## config.mk

```make
export PLATFORM = ihp-sg13g2
export DESIGN_NAME = mem_access_monitor
export DESIGN_NICKNAME = d
export VERILOG_FILES = /design/src/rtl/mem_access_monitor_pkg.sv /design/src/rtl/mem_access_monitor_trace_fifo.sv /design/src/rtl/mem_access_monitor.sv
export SDC_FILE = /design/constraint.sdc
export NUM_CORES = 1
export LEC_CHECK = 0
export BUFFER_PORTS_ARGS = -buffer_cell sg13g2_buf_2
export CORE_AREA = 20 20 253 256
export CTS_CLUSTER_SIZE = 7
export DETAILED_ROUTE_END_ITERATION = 16
export DIE_AREA = 0 0 273 276
export SETUP_SLACK_MARGIN = 0.2
export SLEW_MARGIN = 20
export SYNTH_ARGS = -nofsm -noshare
export SYNTH_HDL_FRONTEND = slang
export SYNTH_HIERARCHICAL = 1
export SYNTH_SLANG_ARGS = --single-unit
export TNS_END_PERCENT = 1
```

## constraint.sdc

```tcl
create_clock -name clk_i -period 1.7 [get_ports clk_i]
set_clock_uncertainty 0.15 [all_clocks]
set_input_delay 0.34 -clock clk_i [delete_from_list [all_inputs] [get_ports clk_i]]
set_output_delay 0.34 -clock clk_i [all_outputs]
set_load 0.01 [all_outputs]
```

## src/rtl/mem_access_monitor_pkg.sv

```systemverilog
// Shared types for the data-memory access monitor: error codes, trace entry layout
// and the default three-window memory map (region 0 = ROM, 1 = RAM, 2 = UART).
package mon_pkg;

    typedef enum logic [2:0] {
        ERR_NONE      = 3'd0,
        ERR_UNMAPPED  = 3'd1,
        ERR_WRITE_RO  = 3'd2,
        ERR_BOTH_STRB = 3'd3,
        ERR_NO_STRB   = 3'd4
    } err_code_t;

    localparam int MON_ADDR_W   = 32;
    localparam int MON_REGION_W = 3;

    typedef struct packed {
        logic [MON_ADDR_W-1:0]   pc;
        logic [MON_ADDR_W-1:0]   addr;
        logic [MON_REGION_W-1:0] region;
        logic                    is_store;
        err_code_t               err_code;
    } trace_entry_t;

    // Region r occupies bits [r*32 +: 32], so region 0 is the rightmost field.
    localparam int                  DEF_NUM_REGIONS = 3;
    localparam logic [3*32-1:0]     DEF_REGION_BASE = {32'h0100_0000, 32'h0010_0000, 32'h0000_0000};
    localparam logic [3*32-1:0]     DEF_REGION_LEN  = {32'h0000_0010, 32'h0001_0000, 32'h0001_0000};
    localparam logic [2:0]          DEF_REGION_RO   = 3'b001;

endpackage

```

## src/rtl/mem_access_monitor_trace_fifo.sv

```systemverilog
// Trace FIFO for the access monitor: extra-MSB pointers, drop-on-full with a sticky
// overflow flag, and a simultaneous push+pop accepted even when full.
module mon_trace_fifo #(
    parameter int ENTRY_W = 8,
    parameter int DEPTH   = 16
) (
    input  logic               clk_i,
    input  logic               rst_ni,
    input  logic               clear_i,
    input  logic               push_i,
    input  logic [ENTRY_W-1:0] push_data_i,
    input  logic               pop_ready_i,
    output logic               valid_o,
    output logic [ENTRY_W-1:0] data_o,
    output logic               ovf_o
);

    localparam int PTR_W = $clog2(DEPTH) + 1;

    logic [PTR_W-1:0]   wr_ptr;
    logic [PTR_W-1:0]   rd_ptr;
    logic [ENTRY_W-1:0] mem [DEPTH];
    logic               empty;
    logic               full;
    logic               pop;
    logic               push_ok;

    assign empty   = (wr_ptr == rd_ptr);
    assign full    = (wr_ptr[PTR_W-1] != rd_ptr[PTR_W-1]) &&
                     (wr_ptr[PTR_W-2:0] == rd_ptr[PTR_W-2:0]);
    assign pop     = !empty && pop_ready_i;
    // A pop in the same cycle frees the slot being written, so a full FIFO still accepts.
    assign push_ok = push_i && (!full || pop);

    assign valid_o = !empty;
    assign data_o  = empty ? '0 : mem[rd_ptr[PTR_W-2:0]];

    always_ff @(posedge clk_i) begin
        if (push_ok) begin
            mem[wr_ptr[PTR_W-2:0]] <= push_data_i;
        end
    end

    always_ff @(posedge clk_i or negedge rst_ni) begin
        if (!rst_ni) begin
            wr_ptr <= '0;
            rd_ptr <= '0;
            ovf_o  <= 1'b0;
        end else if (clear_i) begin
            wr_ptr <= '0;
            rd_ptr <= '0;
            ovf_o  <= 1'b0;
        end else begin
            if (push_ok) begin
                wr_ptr <= wr_ptr + PTR_W'(1);
            end
            if (pop) begin
                rd_ptr <= rd_ptr + PTR_W'(1);
            end
            if (push_i && !push_ok) begin
                ovf_o <= 1'b1;
            end
        end
    end

endmodule

```

## src/rtl/mem_access_monitor.sv

```systemverilog
// Data-memory access monitor: region decode, per-region saturating load/store counters,
// sticky first-error capture. The trace FIFO is built only when MEM_MON_TRACE_EN is defined.
module mem_access_monitor
    import mon_pkg::*;
#(
    parameter int                            NUM_REGIONS = DEF_NUM_REGIONS,
    parameter int                            ADDR_W      = MON_ADDR_W,
    parameter int                            CNT_W       = 16,
    parameter logic [NUM_REGIONS*ADDR_W-1:0] REGION_BASE = DEF_REGION_BASE,
    parameter logic [NUM_REGIONS*ADDR_W-1:0] REGION_LEN  = DEF_REGION_LEN,
    parameter logic [NUM_REGIONS-1:0]        REGION_RO   = DEF_REGION_RO,
    parameter int                            TRACE_DEPTH = 16
) (
    input  logic                              clk_i,
    input  logic                              rst_ni,
    input  logic                              clear_i,
    input  logic                              req_valid_i,
    input  logic [ADDR_W-1:0]                 req_addr_i,
    input  logic [ADDR_W-1:0]                 req_pc_i,
    input  logic [3:0]                        req_rstrb_i,
    input  logic [3:0]                        req_wstrb_i,
    input  logic [$clog2(NUM_REGIONS):0]      cnt_sel_i,
    output logic [CNT_W-1:0]                  cnt_o,
    output logic                              err_o,
    output logic [2:0]                        err_code_o,
    output logic [ADDR_W-1:0]                 err_addr_o,
    output logic [ADDR_W-1:0]                 err_pc_o,
    output logic                              trace_valid_o,
    input  logic                              trace_ready_i,
    output logic [$bits(trace_entry_t)-1:0]   trace_data_o,
    output logic                              trace_ovf_o
);

    localparam int REG_IDX_W = (NUM_REGIONS > 1) ? $clog2(NUM_REGIONS) : 1;

    typedef enum logic {ST_ARMED, ST_TRIPPED} mon_state_t;

    logic [NUM_REGIONS-1:0] hit;
    logic                   hit_any;
    logic [REG_IDX_W-1:0]   hit_idx;
    logic                   rd_any;
    logic                   wr_any;
    err_code_t              code;
    mon_state_t             state;
    logic [CNT_W-1:0]       ld_cnt [NUM_REGIONS];
    logic [CNT_W-1:0]       st_cnt [NUM_REGIONS];

    function automatic logic [CNT_W-1:0] sat_inc(input logic [CNT_W-1:0] v);
        return (&v) ? v : v + CNT_W'(1);
    endfunction

    // Window end is formed one bit wider so a window ending at 2^ADDR_W does not wrap.
    for (genvar r = 0; r < NUM_REGIONS; r++) begin : g_dec
        logic [ADDR_W:0] base_x;
        logic [ADDR_W:0] end_x;
        assign base_x = {1'b0, REGION_BASE[r*ADDR_W +: ADDR_W]};
        assign end_x  = base_x + {1'b0, REGION_LEN[r*ADDR_W +: ADDR_W]};
        assign hit[r] = ({1'b0, req_addr_i} >= base_x) && ({1'b0, req_addr_i} < end_x);
    end

    always_comb begin
        hit_any = 1'b0;
        hit_idx = '0;
        for (int r = NUM_REGIONS - 1; r >= 0; r--) begin
            if (hit[r]) begin
                hit_any = 1'b1;
                hit_idx = REG_IDX_W'(r);
            end
        end
    end

    assign rd_any = |req_rstrb_i;
    assign wr_any = |req_wstrb_i;

    always_comb begin
        if (rd_any && wr_any) begin
            code = ERR_BOTH_STRB;
        end else if (!rd_any && !wr_any) begin
            code = ERR_NO_STRB;
        end else if (!hit_any) begin
            code = ERR_UNMAPPED;
        end else if (wr_any && REGION_RO[hit_idx]) begin
            code = ERR_WRITE_RO;
        end else begin
            code = ERR_NONE;
        end
    end

    // ---- counter stage: legal accesses land in their region one cycle later ----
    always_ff @(posedge clk_i or negedge rst_ni) begin
        if (!rst_ni) begin
            for (int r = 0; r < NUM_REGIONS; r++) begin
                ld_cnt[r] <= '0;
                st_cnt[r] <= '0;
            end
        end else if (clear_i) begin
            for (int r = 0; r < NUM_REGIONS; r++) begin
                ld_cnt[r] <= '0;
                st_cnt[r] <= '0;
            end
        end else if (req_valid_i && (code == ERR_NONE)) begin
            for (int r = 0; r < NUM_REGIONS; r++) begin
                if (hit_idx == REG_IDX_W'(r)) begin
                    if (wr_any) begin
                        st_cnt[r] <= sat_inc(st_cnt[r]);
                    end else begin
                        ld_cnt[r] <= sat_inc(ld_cnt[r]);
                    end
                end
            end
        end
    end

    always_comb begin
        cnt_o = '0;
        for (int r = 0; r < NUM_REGIONS; r++) begin
            if (int'(cnt_sel_i >> 1) == r) begin
                cnt_o = cnt_sel_i[0] ? st_cnt[r] : ld_cnt[r];
            end
        end
    end

    // ---- error capture stage: first error only, released solely by clear ----
    always_ff @(posedge clk_i or negedge rst_ni) begin
        if (!rst_ni) begin
            state      <= ST_ARMED;
            err_o      <= 1'b0;
            err_code_o <= ERR_NONE;
            err_addr_o <= '0;
            err_pc_o   <= '0;
        end else if (clear_i) begin
            state      <= ST_ARMED;
            err_o      <= 1'b0;
            err_code_o <= ERR_NONE;
            err_addr_o <= '0;
            err_pc_o   <= '0;
        end else begin
            case (state)
                ST_ARMED: begin
                    if (req_valid_i && (code != ERR_NONE)) begin
                        state      <= ST_TRIPPED;
                        err_o      <= 1'b1;
                        err_code_o <= code;
                        err_addr_o <= req_addr_i;
                        err_pc_o   <= req_pc_i;
                    end
                end
                default: begin
                    state <= ST_TRIPPED;
                end
            endcase
        end
    end

`ifdef MEM_MON_TRACE_EN
    trace_entry_t entry;

    always_comb begin
        entry          = '0;
        entry.pc       = MON_ADDR_W'(req_pc_i);
        entry.addr     = MON_ADDR_W'(req_addr_i);
        entry.region   = hit_any ? MON_REGION_W'(hit_idx) : '0;
        entry.is_store = wr_any;
        entry.err_code = code;
    end

    mon_trace_fifo #(
        .ENTRY_W ($bits(trace_entry_t)),
        .DEPTH   (TRACE_DEPTH)
    ) u_trace_fifo (
        .clk_i       (clk_i),
        .rst_ni      (rst_ni),
        .clear_i     (clear_i),
        .push_i      (req_valid_i && !clear_i),
        .push_data_i (entry),
        .pop_ready_i (trace_ready_i),
        .valid_o     (trace_valid_o),
        .data_o      (trace_data_o),
        .ovf_o       (trace_ovf_o)
    );
`else
    logic unused_trace_ready;
    assign unused_trace_ready = trace_ready_i;
    assign trace_valid_o      = 1'b0;
    assign trace_data_o       = '0;
    assign trace_ovf_o        = 1'b0;
`endif

endmodule
```

After elaboration in Yosys (flattened, before gate mapping)
Cells that the tools add are included.
{ "word_totals": {"regBits": 165, "wordCells": 126} }
{ "classes": {"add_sub_neg": 6, "order_cmp": 7, "eq_ne": 12, "mux": 55, "n_reduce_logical": 35} }
{ "ops": {"columns": ["op", "n"], "rows": [
  ["16-bit 2-to-1 mux", 24],
  ["32-bit 2-to-1 mux", 6],
  ["48-bit 2-to-1 mux", 4],
  ["16-bit by 1-bit adder with 16-bit output, second input constant", 6],
  ["16-bit AND reduction", 6],
  ["32-bit by 1-bit greater-or-equal comparator with 1-bit output, second input constant", 1],
  ["32-bit by 21-bit greater-or-equal comparator with 1-bit output, second input constant", 1],
  ["32-bit by 25-bit greater-or-equal comparator with 1-bit output, second input constant", 1],
  ["32-bit zero test", 1],
  ["32-bit by 17-bit less-than comparator with 1-bit output, second input constant", 1],
  ["32-bit by 21-bit less-than comparator with 1-bit output, second input constant", 1],
  ["32-bit by 25-bit less-than comparator with 1-bit output, second input constant", 1],
  ["4-bit AND reduction", 6],
  ["2-bit inequality test, second input constant", 8],
  ["3-bit 2-to-1 mux", 5],
  ["2-bit nonzero test", 6],
  ["1-bit 2-to-1 mux", 10],
  ["2-bit 2-to-1 mux", 5],
  ["1-bit logical AND", 8],
  ["4-bit OR reduction", 2],
  ["2-bit == test, second input constant", 3],
  ["3-bit zero test", 1],
  ["2-bit by 3-bit less-than comparator with 1-bit output, second input constant", 1],
  ["3-bit nonzero test", 1],
  ["other kinds (5)", 6]
]} }

Longest topological paths before layout
{ "depth": {"word_depth": 17, "ltp_mapped": 10, "mapped_depth_nobuf": 6} }

Least setup slack after synthesis
Ideal clock, no wire load.
{ "synth_timing": {"kind": "input-to-reg", "startpoint": "input port req_addr_i[15]", "endpoint": "register err_addr_o[14]", "arrival_ns": 1.426, "path_slack_ns": -0.002, "stages": 10, "n_path_buf": 4, "path_cell_list": "nor4_1 nand4_1 buf_4 a221oi_1 or3_1 buf_8 buf_16 buf_8 nand2_1 a21oi_1"} }
{ "synth_via": {"elab_chain_cells": 16} }
{ "synth_rtl": {"columns": ["item", "line", "text"], "rows": [
  ["start: declaration", "mem_access_monitor.sv:18", "input logic [ADDR_W-1:0] req_addr_i,"],
  ["32-bit by 25-bit greater-or-equal comparator with 1-bit output or 32-bit by 25-bit less-than comparator with 1-bit output (tied branches)", "mem_access_monitor.sv:58", "assign hit[r] = ({1'b0, req_addr_i} >= base_x) && ({1'b0, req_addr_i} < end_x);"],
  ["1-bit logical AND", "mem_access_monitor.sv:58", null],
  ["2-bit 2-to-1 mux (3 in a row)", "mem_access_monitor.sv:65", "if (hit[r]) begin"],
  ["1-bit binary-select mux with 2-bit select", "mem_access_monitor.sv:82", "end else if (wr_any && REGION_RO[hit_idx]) begin"],
  ["1-bit 2-to-1 mux (not written as such)", "mem_access_monitor.sv:82", null],
  ["1-bit logical AND", "mem_access_monitor.sv:82", null],
  ["2-bit 2-to-1 mux", "mem_access_monitor.sv:82", null],
  ["2-bit 2-to-1 mux (*)", "mem_access_monitor.sv:80", "end else if (!hit_any) begin"],
  ["3-bit 2-to-1 mux (*)", "mem_access_monitor.sv:78", "end else if (!rd_any && !wr_any) begin"],
  ["3-bit 2-to-1 mux (*)", "mem_access_monitor.sv:76", "if (rd_any && wr_any) begin"],
  ["3-bit nonzero test (*)", "mem_access_monitor.sv:140", "if (req_valid_i && (code != ERR_NONE)) begin"],
  ["1-bit logical AND (*)", "mem_access_monitor.sv:140", null],
  ["2-bit nonzero test (no line) (*)", null, null],
  ["2-bit AND reduction (no line) (*)", null, null],
  ["end signal: assignment", "mem_access_monitor.sv:144", "err_addr_o <= req_addr_i;"],
  ["end: declaration", "mem_access_monitor.sv:26", "output logic [ADDR_W-1:0] err_addr_o,"]
]} }
Every way passes the cells marked *; elsewhere a longest branch is shown, timed or not. The select of a mux whose other input is x is not followed.
A chain may end at the register's enable or synchronous reset.

Worst setup path in the final report
{ "layout_timing": {"startpoint": "input port cnt_sel_i[2]", "endpoint": "output port cnt_o[10]"} }
{ "layout_via": {"elab_chain_cells": 4} }
{ "layout_rtl": {"columns": ["item", "line", "text"], "rows": [
  ["start: declaration", "mem_access_monitor.sv:22", "input logic [$clog2(NUM_REGIONS):0] cnt_sel_i,"],
  ["32-bit zero test", "mem_access_monitor.sv:117", "if (int'(cnt_sel_i >> 1) == r) begin"],
  ["16-bit 2-to-1 mux (2 in a row)", "mem_access_monitor.sv:117", null],
  ["16-bit 2-to-1 mux (*)", "mem_access_monitor.sv:117", null],
  ["end: declaration", "mem_access_monitor.sv:23", "output logic [CNT_W-1:0] cnt_o,"]
]} }
Every way passes the cells marked *; elsewhere a longest branch is shown, timed or not.

==> run summary <==
Antenna cells = 0
Min Tclk post-route = 1.66 ns
Num CTS Buffers = 49
Clock slew at reported path FFs = 0.03 ns
RSZ-0062 raised after global routing = yes
Detailed Route WL = 39000 um
Routed length on Metal4 = 936 um
Share of cells above drive strength 1 = 41.3%
Die ar. = 75300 sq um
Vias in the first global route = 8033
Area Overhead vs Synth = 42.9%
Top-count cell post-synth = dfrbpq_1
Post-synthesis cell type count = 35
GRT overflow = 0
Skew-Pair Late Insertion Delay = 0.37 ns
First-pass GRT wire length = 56600 um
Worst Hold Margin = 0.0428 ns
Crit. End Element = primary output
Max-slew headroom = 88.4%
Power density cells = 455 nW/um^2
Uppermost layer routed = Metal4
GR Util All Layers = 6.41%
Drt pass-1 iters = 4
Peak supply drop = 0.00641 V
Number of H-tree levels = 5
Period utilization = 97.5%
Die width = 273 um
Dominant cells by area after synthesis = dfrbpq_1 (50%), nand2_1 (6.8%), buf_1 (5.8%)
Starting Density = 29.8%
Residual DRC = 0
DR vias = 8006
Finished Cell Area = 22900 sq um
Critical Path AT = 1.17 ns
Tot Pwr = 10.4 mW
Max cap viols = 0
Data required time of the critical path = 1.21 ns
Nets = 1429
TritonCTS clock tree = built
Worst Max-Slew Pin Slew = 0.290 ns
Ports = 237
Initial antenna violation count = 0
CP Max Fanout = 7
Most instantiated cells after synthesis = dfrbpq_1 (165), nand2_1 (150), buf_1 (128)
Seq/Total Area, Yosys = 50.5%
Violated checks = max-fanout violations
Final HPWL DP = 29000 um
Primary FF master, synth = dfrbpq_1
Worst-case clock buffer depth = 3
Slew Viols, Final = 0
F_max = 603 MHz
Leakage = 2110 nW
Site row count = 61
Worst hold-check path type = primary input to flop
Die height = 276 um
TAP cells = 0
Core area = 53700 sq um
WL/cell = 28.8 um
Type of origin of the critical path = primary input
Placed instance area = 18900 sq um
FF+latch count, synth = 165
Post-synth top area share = 50.5%
Final setup violation count = 0
# port buffers = 162
Avg Cell Area, Syn = 16.5 sq um
Metal3 WL = 14800 um
Syn Inst Count = 968
Clock sinks = 165
Synth area leader = dfrbpq_1
Yosys warns = 3
DRT iter0 DRCs = 351
WL Metal2 = 23300 um
Critical setup path kind = primary input to primary output
Post-route ant nets = 0
Max-fanout violation count = 1
Largest net degree at the start of global routing = 17
Clk root buf = buf_8
Hold Vio Cnt, Final = 0
Post-Syn Area = 16000 sq um
GP Congestion = 0.497
Status = finished with violations
Vias per inst = 5.92
## layout by cell type (no fill, tap or decap), types with 4 or more instances in the layout
cell	netlist	layout
a21oi_2	0	73
and3_1	6	6
dfrbpq_1	165	145
nand2_2	0	112
dlygate4sd3_1	0	38
nor4_2	11	14
mux2_1	39	39
xnor2_1	13	13
and4_1	15	12
nand4_1	26	26
xor2_1	47	47
and4_2	1	4
o21ai_1	6	6
tielo	1	73
a22oi_1	16	16
buf_2	8	196
and2_1	22	19
nand2_1	150	38
buf_8	7	67
nor2b_1	21	21
dfrbpq_2	0	20
nand3_1	40	40
inv_1	16	20
nor4_1	10	7
nor3_2	3	11
a221oi_1	18	18
nor2_1	72	70
buf_16	1	38
buf_4	4	12
nand2b_1	4	4
nor2_2	2	4
buf_1	128	104
a21oi_1	95	22
## sequential cells by signal, indices dropped and copies added (netlist names)
register / flops
state: 1
ld_cnt: 48
err_pc_o: 32
err_addr_o: 32
err_code_o: 3
err_o: 1
st_cnt: 48
## critical path: stages
cell     delay (ns)
buf_2          0.06
inv_1          0.08
buf_4          0.13
buf_8          0.08
buf_2          0.10
a22oi_1        0.06
a21oi_1        0.17
buf_2          0.14
## layout make-up
class / count / area (sq um)
timing repair buffer: 406 / 5130
sequential: 165 / 8120
tie: 73 / 530
clock buffer: 49 / 1500
inverter: 16 / 92.5
clock inverter: 5 / 27.2
fill: 3169 / 30800
multi-input combinational: 638 / 7490
## worst paths after layout
kind / start / to / slack, ns / cells past startpoint
worst max register to register: st_cnt[17]$_DFFE_PN0P_ / st_cnt[22]$_DFFE_PN0P_ / 0.11 / 8
min in group asynchronous: rst_ni / err_addr_o[28]$_DFFE_PN0P_ / 0.08 / 1
max in group asynchronous: rst_ni / ld_cnt[44]$_DFFE_PN0P_ / 0.86 / 3
worst min register to register: st_cnt[46]$_DFFE_PN0P_ / st_cnt[46]$_DFFE_PN0P_ / 0.12 / 1
worst max-delay path: cnt_sel_i[2] / cnt_o[10] / 0.04 / 8
worst min-delay path: clear_i / st_cnt[27]$_DFFE_PN0P_ / 0.04 / 2
## layer usage
layer	GRT usage, %	vias up
Metal5	0	-
Metal4	0.0958	0
Metal3	8.90	162
Metal2	17.5	3795
Metal1	-	4049
## stage by stage
step,TNS [ns],setup WS [ns],utilization (%),instances
3_5_place_dp,-28.75,-0.330,35.2,1257
2_1_floorplan,0,0.00456,-,1040
4_1_cts,0,0.0231,39.3,1351
6_report,0,0.0426,42.6,1352
5_1_grt,-0.197,-0.0605,42.6,1352
3_3_place_gp,-27.53,-0.315,35.2,1257
## logic make-up after synthesis
logic type | Yosys count | synth area share, %
AO/OA/AOI/OAI | 135 | 8.43
XOR/XNOR | 60 | 5.44
multiplexers | 39 | 4.42
AND/OR/NAND/NOR | 404 | 22.7
flip-flops | 165 | 50.5
buffers and inverters | 164 | 8.47
other | 1 | 0.0453
## where the power goes
part | internal, mW | switching (mW)
Clock | 2.80 | 1.31
Combinational | 0.449 | 0.448
Sequential | 5.36 | 0.0358
Total | 8.61 | 1.79
## what timing repair did
item / 4_1_cts / 5_1_grt
endpoints found under the hold margin: 37 / 1
setup endpoints to repair: 104 / 160
hold buffers: 37 / 1
setup buffers: 3 / 0
pin swaps: 6 / 173
cloned: 0 / 0
gates resized for setup: 12 / 291
Power figures use the tool's default switching activity.
